[src/rtl/hazard_detection_unit.sv]
// Hazard qualifiers for the stage stall/flush controller: load-use, branch-in-flight, delayed branch, miss.
// Optional HAZARD_STATS_EN adds saturating 32-bit stall/miss counters.
`timescale 1ns/1ps
module hazard_detection_unit #(
    parameter int unsigned REG_ADDR_WIDTH  = 5,
    parameter int unsigned WATCHDOG_CYCLES = 64
) (
    input  logic                      clk,
    input  logic                      rstN,
    input  logic                      decodeValid,
    input  logic                      decodeIsBranch,
    input  logic                      decodeUsesRs1,
    input  logic                      decodeUsesRs2,
    input  logic [REG_ADDR_WIDTH-1:0] decodeRs1,
    input  logic [REG_ADDR_WIDTH-1:0] decodeRs2,
    input  logic                      executeValid,
    input  logic                      executeIsLoad,
    input  logic                      executeWritesRd,
    input  logic [REG_ADDR_WIDTH-1:0] executeRd,
    input  logic                      branchResolved,
    input  logic                      branchMispredicted,
    output logic                      isDataHazard,
    output logic                      isBranchHazard,
    output logic                      isBranchHazardDelayed,
    output logic                      isMiss,
    output logic                      hazardTimeout
`ifdef HAZARD_STATS_EN
    ,
    output logic [31:0]               dataStallCount,
    output logic [31:0]               branchStallCount,
    output logic [31:0]               missCount
`endif
);

    localparam int unsigned CNT_W = $clog2(WATCHDOG_CYCLES);

    typedef enum logic {
        S_IDLE,
        S_WAIT_RESOLVE
    } state_t;

    state_t           r_state;
    state_t           w_state_nxt;
    logic [CNT_W-1:0] r_cnt;
    logic [CNT_W-1:0] w_cnt_nxt;
    logic             w_timeout_set;
    logic             r_timeout;
    logic             r_bh_dly;

    logic w_miss;
    logic w_dep;
    logic w_data;
    logic w_branch_start;
    logic w_bh;

    always_comb begin
        w_miss = branchResolved & branchMispredicted;
        w_dep  = (decodeUsesRs1 && (decodeRs1 == executeRd)) ||
                 (decodeUsesRs2 && (decodeRs2 == executeRd));
        w_data = decodeValid & executeValid & executeIsLoad & executeWritesRd &
                 (executeRd != '0) & w_dep & ~w_miss;
        w_branch_start = decodeValid & decodeIsBranch & ~w_data & ~w_miss;
        // A branch entering decode stalls fetch immediately, including the re-arm case.
        w_bh = ((r_state == S_WAIT_RESOLVE) & ~branchResolved) | w_branch_start;
    end

    always_ff @(posedge clk or negedge rstN) begin
        if (!rstN) begin
            r_state   <= S_IDLE;
            r_cnt     <= '0;
            r_timeout <= 1'b0;
        end else begin
            r_state <= w_state_nxt;
            r_cnt   <= w_cnt_nxt;
            if (w_timeout_set)
                r_timeout <= 1'b1;
        end
    end

    always_comb begin
        w_state_nxt   = r_state;
        w_cnt_nxt     = r_cnt;
        w_timeout_set = 1'b0;
        case (r_state)
            S_IDLE: begin
                if (w_branch_start) begin
                    w_state_nxt = S_WAIT_RESOLVE;
                    w_cnt_nxt   = '0;
                end
            end
            S_WAIT_RESOLVE: begin
                if (w_miss) begin
                    w_state_nxt = S_IDLE;
                end else if (branchResolved) begin
                    if (w_branch_start)
                        w_cnt_nxt = '0;
                    else
                        w_state_nxt = S_IDLE;
                end else begin
                    if (r_cnt != '1)
                        w_cnt_nxt = r_cnt + 1'b1;
                    if (r_cnt == CNT_W'(WATCHDOG_CYCLES - 1))
                        w_timeout_set = 1'b1;
                end
            end
            default: w_state_nxt = S_IDLE;
        endcase
    end

    always_ff @(posedge clk or negedge rstN) begin
        if (!rstN)
            r_bh_dly <= 1'b0;
        else
            r_bh_dly <= w_bh & ~w_miss;
    end

    // Combinational qualifiers are forced low while reset is asserted.
    always_comb begin
        isDataHazard          = rstN & w_data;
        isBranchHazard        = rstN & w_bh;
        isMiss                = rstN & w_miss;
        isBranchHazardDelayed = r_bh_dly;
        hazardTimeout         = r_timeout;
    end

`ifdef HAZARD_STATS_EN
    logic [31:0] r_data_cnt;
    logic [31:0] r_branch_cnt;
    logic [31:0] r_miss_cnt;

    always_ff @(posedge clk or negedge rstN) begin
        if (!rstN) begin
            r_data_cnt   <= '0;
            r_branch_cnt <= '0;
            r_miss_cnt   <= '0;
        end else begin
            if (w_data && (r_data_cnt != '1))
                r_data_cnt <= r_data_cnt + 32'd1;
            if (w_bh && (r_branch_cnt != '1))
                r_branch_cnt <= r_branch_cnt + 32'd1;
            if (w_miss && (r_miss_cnt != '1))
                r_miss_cnt <= r_miss_cnt + 32'd1;
        end
    end

    always_comb begin
        dataStallCount   = r_data_cnt;
        branchStallCount = r_branch_cnt;
        missCount        = r_miss_cnt;
    end
`endif

endmodule

[config.mk]
export PLATFORM = asap7
export DESIGN_NAME = hazard_detection_unit
export DESIGN_NICKNAME = d
export VERILOG_FILES = /design/src/rtl/hazard_detection_unit.sv
export SDC_FILE = /design/constraint.sdc
export NUM_CORES = 1
export LEC_CHECK = 0
export ABC_AREA = 1
export BUFFER_PORTS_ARGS = -buffer_cell BUFx2_ASAP7_75t_R
export CORE_MARGIN = 1.5
export CORE_UTILIZATION = 44
export CORNER = WC
export CTS_CLUSTER_SIZE = 14
export DETAILED_ROUTE_END_ITERATION = 6
export GPL_ROUTABILITY_DRIVEN = 0
export PLACE_DENSITY_LB_ADDON = 0.2
export SKIP_LAST_GASP = 1
export SLEW_MARGIN = 20
export SYNTH_ARGS = -nofsm -noshare
export SYNTH_HDL_FRONTEND = slang
export SYNTH_SLANG_ARGS = --single-unit
[constraint.sdc]
# times in ps, capacitances in fF
create_clock -name clk -period 345 [get_ports clk]
set_clock_uncertainty 20 [all_clocks]
set_input_delay 69 -clock clk [delete_from_list [all_inputs] [get_ports clk]]
set_output_delay 69 -clock clk [all_outputs]
set_load 5 [all_outputs]
== After elaboration in Yosys (flattened, before gate mapping) ==
Cells that the tools add are included.

* Register bits after elaboration: 9
* Bits of input ports: 26
* Output and inout port bits: 5
* Word-level logic and storage cells: 49

* Add/sub/neg operators: 1
* Equal/unequal tests: 6
* Muxes and demuxes: 13
* Bitwise gates (word level): 20
* Reductions and logical operators: 5

{| class="wikitable"
|+ Operators with widths
! kind !! number
|-
| $mux W6 || 4
|-
| $and A1 B1 Y1 || 15
|-
| $pmux W6 S2 || 1
|-
| $eq A5 B5 Y1 || 2
|-
| $mux W1 || 7
|-
| $add A6 B1 Y6 const B || 1
|-
| $eq A6 B6 Y1 const B || 1
|-
| $ne A6 B6 Y1 const B || 1
|-
| $reduce_bool A5 Y1 || 1
|-
| $not A1 Y1 || 4
|-
| $ne A3 B2 Y1 const B || 1
|-
| $logic_and A1 B1 Y1 || 2
|-
| $ne A2 B2 Y1 const B || 1
|-
| $pmux W1 S2 || 1
|-
| $reduce_and A2 Y1 || 1
|-
| $logic_or A1 B1 Y1 || 1
|-
| $or A1 B1 Y1 || 1
|}

== Depth between registers and ports, before layout ==
Gate-level depths: netlist (run 1).

* Word-level depth: 13
* Mapped depth: 8
* Mapped depth without buffers: 8

== Worst setup path after synthesis (run 1) ==
Ideal clock, no wire load.

* Path type: register -> register
* Start: register r_cnt[0]
* End: register r_cnt[0]
* Library setup time: 40.1 ps
* Arrival time: 320.7 ps
* Required time: 284.9 ps
* Path slack: -35.8 ps
* Cell stages (with the launch flop): 9
* Path buffers: 0
* Period minus slack after synthesis: 380.8 ps
* Cell sequence: DFFASRHQNx1 -> NOR2x2 -> NAND2x2 -> NOR2x2 -> AND2x4 -> NAND2x2 -> OAI21x1 -> AOI21x1 -> OAI21x1

* Longest elaborated chain between the ends: 5
* Elaborated cells between the ends (all ways): 9

{| class="wikitable"
|+ RTL lines
! element !! RTL line !! RTL
|-
| start, declared || 44 || <nowiki>logic [CNT_W-1:0] r_cnt;</nowiki>
|-
| start signal, assigned || 74 || <nowiki>r_cnt <= w_cnt_nxt;</nowiki>
|-
| $add A6 B1 Y6 || 101 || <nowiki>w_cnt_nxt = r_cnt + 1'b1;</nowiki>
|-
| $mux W6 || 100 || <nowiki>if (r_cnt != '1)</nowiki>
|-
| $mux W6 || 94 || <nowiki>end else if (branchResolved) begin</nowiki>
|-
| $mux W6 || 92 || <nowiki>if (w_miss) begin</nowiki>
|-
| $pmux W6 S2 || 84 || <nowiki>case (r_state)</nowiki>
|}

Parallel ways exist; a longest one is shown, timed or not. The select of a mux whose other input is x is not followed.
A chain may end at the register's enable or synchronous reset.

== Worst setup path in the final report (run 1) ==
* Start: input port executeRd[2]
* End: output port isBranchHazard

* Longest elaborated chain between the ends: 10
* Elaborated cells between the ends (all ways): 14

{| class="wikitable"
|+ RTL lines
! element !! RTL line !! RTL
|-
| start, declared || 19 || <nowiki>input logic [REG_ADDR_WIDTH-1:0] executeRd,</nowiki>
|-
| $eq A5 B5 Y1, on equally long branches || 58, 59 ||
|-
| $logic_and A1 B1 Y1, on equally long branches || 58, 59 ||
|-
| $logic_or A1 B1 Y1 || 58 || <nowiki>w_dep = (decodeUsesRs1 && (decodeRs1 == executeRd)) ||</nowiki>
|-
| $and A1 B1 Y1 * (2 in a row) || 61 || <nowiki>(executeRd != '0) & w_dep & ~w_miss;</nowiki>
|-
| $not A1 Y1 * || 62 || <nowiki>w_branch_start = decodeValid & decodeIsBranch & ~w_data & ~w_miss;</nowiki>
|-
| $and A1 B1 Y1 * (2 in a row) || 62 ||
|-
| $or A1 B1 Y1 * || 64 || <nowiki>w_bh = ((r_state == S_WAIT_RESOLVE) & ~branchResolved) | w_branch_start;</nowiki>
|-
| $and A1 B1 Y1 * || 120 || <nowiki>isBranchHazard = rstN & w_bh;</nowiki>
|-
| end, declared || 23 || <nowiki>output logic isBranchHazard,</nowiki>
|}

Mark *: on every way between the ends. The rest lies on a longest branch, timed or not.

==> reports/qor.csv, run 1 <==
metric;value;unit
power;70.25;µW
post_drt_via_cell_ratio;4.918;
cp-start-kind;input port;
grt_max_degree;9;
drc_errors;0;
hold_violations;0;
synth.largest_area_cell;DFFASRHQNx1;
stdcell_count;170;
ios;31;
totalWireLength;228;µm
grt_pass1_wl;367;µm
die_h;7.826;µm
power.leakage;208.9;nW
netlist_instances;75;
arrival;325;ps
ctsLongestPathBuffers;2;
n_antenna_cell;0;
ir_drop;2.124;mV
hold_path.class;in -> async;
path_clk_slew;23;ps
cts.sinks;8;
violations;negative setup slack;
die_area;61.25;µm²
synthFlopType;DFFASRHQNx1;
n_fill_cell;118;
fin_nets;164;
syn-cell-area;10.25;µm²
ant_nets;0;
p_per_area;4183;nW/µm²
synth.ff_latch_count;8;
rsz0062_at_grt;yes;
critPathCaptureType;output port;
rows;17;
post-dp-hpwl;179.4;µm
placed_cells;162;
fin_ws;-68.93;ps
overflow;0;
required;256;ps
synth_cell_types;21;
yosys-top-cells-count;NAND2x1 (10), OAI21x1 (10), DFFASRHQNx1 (8), XNOR2x2 (8), AND2x2 (7);
avgSynthCellArea;0.1367;µm²
grt_use_total;4.764;%
first_global_vias;871;
dr_wl_m3;104;µm
outcome;complete, but fails checks;
finalMaxSlewViolations;0;
numPortBuffers;30;
drt_iter0_markers;16;
relSlewSlack;69.06;%
ys_top_cells_by_area;DFFASRHQNx1 (30%), XNOR2x2 (13%), OAI21x1 (11%), NAND2x1 (8.5%), AND2x2 (6.0%);
maxCapViolations;0;
synthToLayoutAreaGrowth;63.87;%
worstSetupPathType;in -> out;
core_area;22.06;µm²
synth_seq_area_share;29.59;%
ys_warn_count;1;
clk_latency;54;ps
cts_buffers;3;
floorplan.initialDensity;46.46;%
synth_top_area_share;29.59;%
critPathMaxFanout;3;
dr.pass1.iters;4;
cts_tree;built;
dp_slack;-91.70;ps
async_flop_share;100.0;%
min_period_over_period;120.0;%
fp.dieW;7.826;µm
setup_violations;8;
max_freq;2416;MHz
layout_min_cycle_time;413.9;ps
cts_root_buf;BUFx2;
routedWlPerCell;1.341;µm
wl_m2;77;µm
num_vias;836;
worst_pin_slew;99.01;ps
wl_m4;18;µm
h-tree-depth;1;
drive_gt1_share;57.35;%
utilization;76.14;%
state kept, by name (all words and copies together), names as in the netlist:
register	cells
hazardTimeout	1
r_cnt	6
isBranchHazardDelayed	1
cell usage in the layout, fill, tap and decap left out, types with 5 or more instances in the layout:
cell	synthesis	routed
BUFx2	0	40
OAI21x1	10	10
NAND2x1	10	10
XNOR2x2	8	8
DFFASRHQNx1	8	8
TIEHIx1	1	8
INVx1	6	6
AND2x2	7	6
BUFx6f	0	5
through the flow:
step,TNS (ps),hold WS (ps),cell area [µm²]
3_5_place_dp,-522.0,58.40,15.03
6_report,-212.1,29.42,16.80
3_3_place_gp,-519.1,58.21,15.03
2_1_floorplan,-229.2,20.75,10.61
4_1_cts,-211.4,28.05,16.45
5_1_grt,-299.8,28.75,16.80
final timing paths:
check,cells after the start,end,slack (ps),startpoint
max,9,isBranchHazard,-69,executeRd[2]
min,2,r_cnt[5],29,rstN
max reg2reg,8,r_cnt[1],-15,r_cnt[1]
min reg2reg,1,r_cnt[4],62,r_cnt[4]
max in group asynchronous,2,isBranchHazardDelayed,254,rstN
min in group clk,1,r_cnt[4],62,r_cnt[4]
worst max-delay path: stages:
cell	delay, ps
BUFx12f	17
XNOR2x2	51
NAND2x1	24
NOR3x1	26
NOR2x1	29
OAI21x1	28
NAND2x2	23
AND2x4	30
BUFx6f	27
area by class of cell:
class | instances | area [µm²] | area share (%)
inverters | 7 | 0.3208 | 1.910
tie cells | 8 | 0.3499 | 2.083
clock buffers | 3 | 0.2187 | 1.302
flip-flops and latches | 8 | 3.033 | 18.06
repair buffers | 51 | 4.972 | 29.60
well taps | 34 | 0.9914 | 5.903
multi-input cells | 59 | 6.911 | 41.15
power breakdown:
| part | switching (mW) | leakage [nW] | internal (mW) | total [mW] |
|---|---|---|---|---|
| registers | 0.00228 | 17.0 | 0.0189 | 0.0212 |
| clock network | 0.00662 | 2.83 | 0.00689 | 0.0135 |
| logic | 0.0152 | 189 | 0.0202 | 0.0356 |
| total | 0.0241 | 209 | 0.0460 | 0.0703 |
logic make-up after synthesis:
logic type	Yosys count	synth area share, %
compound gates	12	13.37
xor+xnor	11	17.50
buf+inv	7	3.129
flops	8	29.59
other cells	1	0.4267
simple gates	36	35.99
per-layer routing:
metal / up-vias / part of all wire [%] / track usage [%]
M2: 422 / 34 / 8.918
M3: 40 / 46 / 8.748
M5: 0 / 11 / 3.149
M7: - / 0 / 0
M6: 0 / 0 / 0
M4: 24 / 7.9 / 2.822
M1: 350 / - / -
timing repair:
item | 4_1_cts | 5_1_grt
gates resized for setup | 30 | 5
pin swaps | 13 | 8
endpoints found under the hold margin | 8 | 0
endpoints found under the setup margin | 8 | 8
hold buffers | 1 | 0
setup buffers | 2 | 2
No activity file was read; power rests on OpenSTA's default activity.
==> inputs of run 2 (changes only) <==
ABC_AREA = not set   (was 1)
CORE_UTILIZATION = 43   (was 44)
clock period = 340 ps   (was 345 ps; I/O delays follow)
==> reports/qor.csv, run 2 <==
metric;value;unit;change
drive_gt1_share;57.69;%;+0.34 points
synth_top_area_share;32.55;%;+3.0 points
ir_drop;2.987;mV;+41%
synth.ff_latch_count;8;;unchanged
synth_seq_area_share;32.55;%;+3.0 points
yosysMostFrequentCell;XNOR2x2;;
drc_errors;0;;unchanged
outcome;complete, but fails checks;;
syn-cell-area;9.317;µm²;-9.1%
utilization;83.24;%;+7.1 points
p_per_area;5593;nW/µm²;+34%
die_area;58.58;µm²;-4.3%
cts_tree;built;;
netlist_instances;70;;-6.7%
r2r_cells;5;;-3
ctsLongestPathBuffers;2;;unchanged
synth.largest_area_cell;DFFASRHQNx1;;
rrSetupSlack;-54;ps;-39 ps
hold_violations;0;;unchanged
synth_xor_area_share;17.21;%;-0.28 points
cts_root_buf;BUFx2;;
fp.dieW;7.654;µm;-2.2%
floorplan.initialDensity;46.99;%;+0.52 points
post-dp-hpwl;192.4;µm;+7.2%
violations;negative setup slack;;
path_cells;BUFx12f -> XNOR2x2 -> AND4x1 -> AO32x1 -> BUFx2 -> AND3x4 -> BUFx6f;;
setup_violations;9;;+1
totalWireLength;279;µm;+22%
reg2reg_from;r_cnt[0];;
cts_buffers;3;;unchanged
first_global_vias;933;;+7.1%
yosys-top-cells-count;XNOR2x2 (10), DFFASRHQNx1 (8), INVx1 (8);;
dr.pass1.iters;2;;-2
rsz0062_at_grt;yes;;
finalSetupTns;-390.8;ps;-178.7 ps
path_clk_slew;24;ps;about the same
synthAdderAreaFrac;0;%;unchanged
num_vias;914;;+9.3%
async_flop_share;100.0;%;unchanged
hold_path.class;in -> async;;
avgSynthCellArea;0.1331;µm²;-2.6%
largest_reg_flops;6;;unchanged
overflow;0;;unchanged
critPathMaxFanout;3;;unchanged
grt_max_degree;7;;-2
slowest_stage;AO32x1;;
synthToLayoutAreaGrowth;77.15;%;
synth_comb_area_leader;simple AND/OR/NAND/NOR gates;;
max_stage_delay;47;ps;-3 ps
finalMaxSlewViolations;0;;unchanged
grt_use_total;5.936;%;+1.2 points
layout_min_cycle_time;414.5;ps;
drt_iter0_markers;13;;-3
holdWs;22.27;ps;-7.147 ps
numPortBuffers;30;;unchanged
final_cell_mix;BUFx2 (34), XNOR2x2 (10);;
synth-compound-area-share;20.34;%;+7.0 points
synthFlopType;DFFASRHQNx1;;
fin_ws;-74.51;ps;-5.574 ps
ios;31;;unchanged
worstSetupPathType;in -> out;;
ys_warn_count;1;;unchanged
arrival;327;ps;+2 ps
cp-start-kind;input port;;
power.leakage;208.4;nW;-0.27%
fin_nets;158;;-3.7%
routedWlPerCell;1.722;µm;+28%
maxCapViolations;0;;unchanged
rows;16;;-1
required;252;ps;-4 ps
final_common_cell;BUFx2;;
h-tree-depth;1;;unchanged
ys_top_cells_by_area;DFFASRHQNx1 (33%), XNOR2x2 (17%), AO21x1 (6.6%), AND3x1 (4.7%), AOI21x1 (3.8%);;
min_period_over_period;121.9;%;
worst_pin_slew;47.35;ps;-51.67 ps
post_drt_via_cell_ratio;5.642;;+15%
grt_pass1_wl;436;µm;+19%
synth-simple-area-share;23.16;%;-13 points
top_register;r_cnt;;
cts.sinks;8;;unchanged
startpoint;executeRd[2];;
die_h;7.654;µm;-2.2%
ant_nets;0;;unchanged
critPathCaptureType;output port;;
synth_cell_types;22;;+4.8%
core_area;19.83;µm²;-10%
n_antenna_cell;0;;unchanged
max_freq;2412;MHz;
clk_latency;55;ps;about the same
relSlewSlack;85.20;%;+16 points
run 2: routing by layer:
| metal | vias to the layer above | global-route usage [%] | routed length (µm) |
|---|---|---|---|
| M3 | 58 | 13.02 | 136 |
| M1 | 356 | - | - |
| M7 | - | 0 | 0 |
| M2 | 476 | 10.08 | 92 |
| M6 | 0 | 0 | 0 |
| M5 | 0 | 3.085 | 28 |
| M4 | 24 | 2.611 | 21 |
run 2: final timing paths:
kind	to
max reg2reg	r_cnt[3]
min	isBranchHazardDelayed
max	isDataHazard
min reg2reg	hazardTimeout
max in group asynchronous	r_cnt[3]
min in group clk	hazardTimeout
run 2: logic make-up after synthesis:
kind of cell,count (synthesis)
buffers and inverters,10
AOI/OAI and AO/OA,18
DFF,8
xor gates and xnor gates,10
other,1
and+or+nand+nor,23
run 2: power breakdown:
part	switching, mW	internal (mW)	total, mW	leakage, nW
clock network	0.00727	0.00701	0.0143	2.83
logic	0.0200	0.0293	0.0495	188
registers	0.00276	0.0257	0.0285	18.0
total	0.0300	0.0621	0.0923	208
run 2: final cells by class:
| class | count | area (µm²) |
|---|---|---|
| clock buffers | 3 | 0.2187 |
| fillers | 84 | 3.324 |
| inverters | 8 | 0.3499 |
| multi-input cells | 51 | 5.774 |
| flip-flops and latches | 8 | 3.033 |
| well taps | 32 | 0.9331 |
| tie cells | 8 | 0.3499 |
| repair buffers | 52 | 5.847 |
run 2: repair_timing:
| item | CTS | global route |
|---|---|---|
| endpoints found under the hold margin | 4 | 0 |
| gates resized for setup | 54 | 4 |
| pin swaps | 23 | 7 |
| setup buffers | 2 | 5 |
| hold buffers | 1 | 0 |
| endpoints found under the setup margin | 10 | 10 |
run 2: metrics by stage:
stage                     setup WS [ps]  area [µm²]  total power, mW  instances
final                            -74.51       16.50          0.09231        162
after global routing             -80.32       16.50          0.09553        162
after CTS                        -67.88       16.27          0.08902        159
after detailed placement         -87.15       13.88          0.06903        153
after global placement           -83.45       13.88          0.06848        153
after floorplan                  -99.20       9.739          0.05429         77
run 2: worst max-delay path, delay by kind of cell:
kind / cells / cell delay [ps]
compound gates: 1 / 47
xor+xnor: 1 / 43
buf+inv: 3 / 82
simple gates: 2 / 84
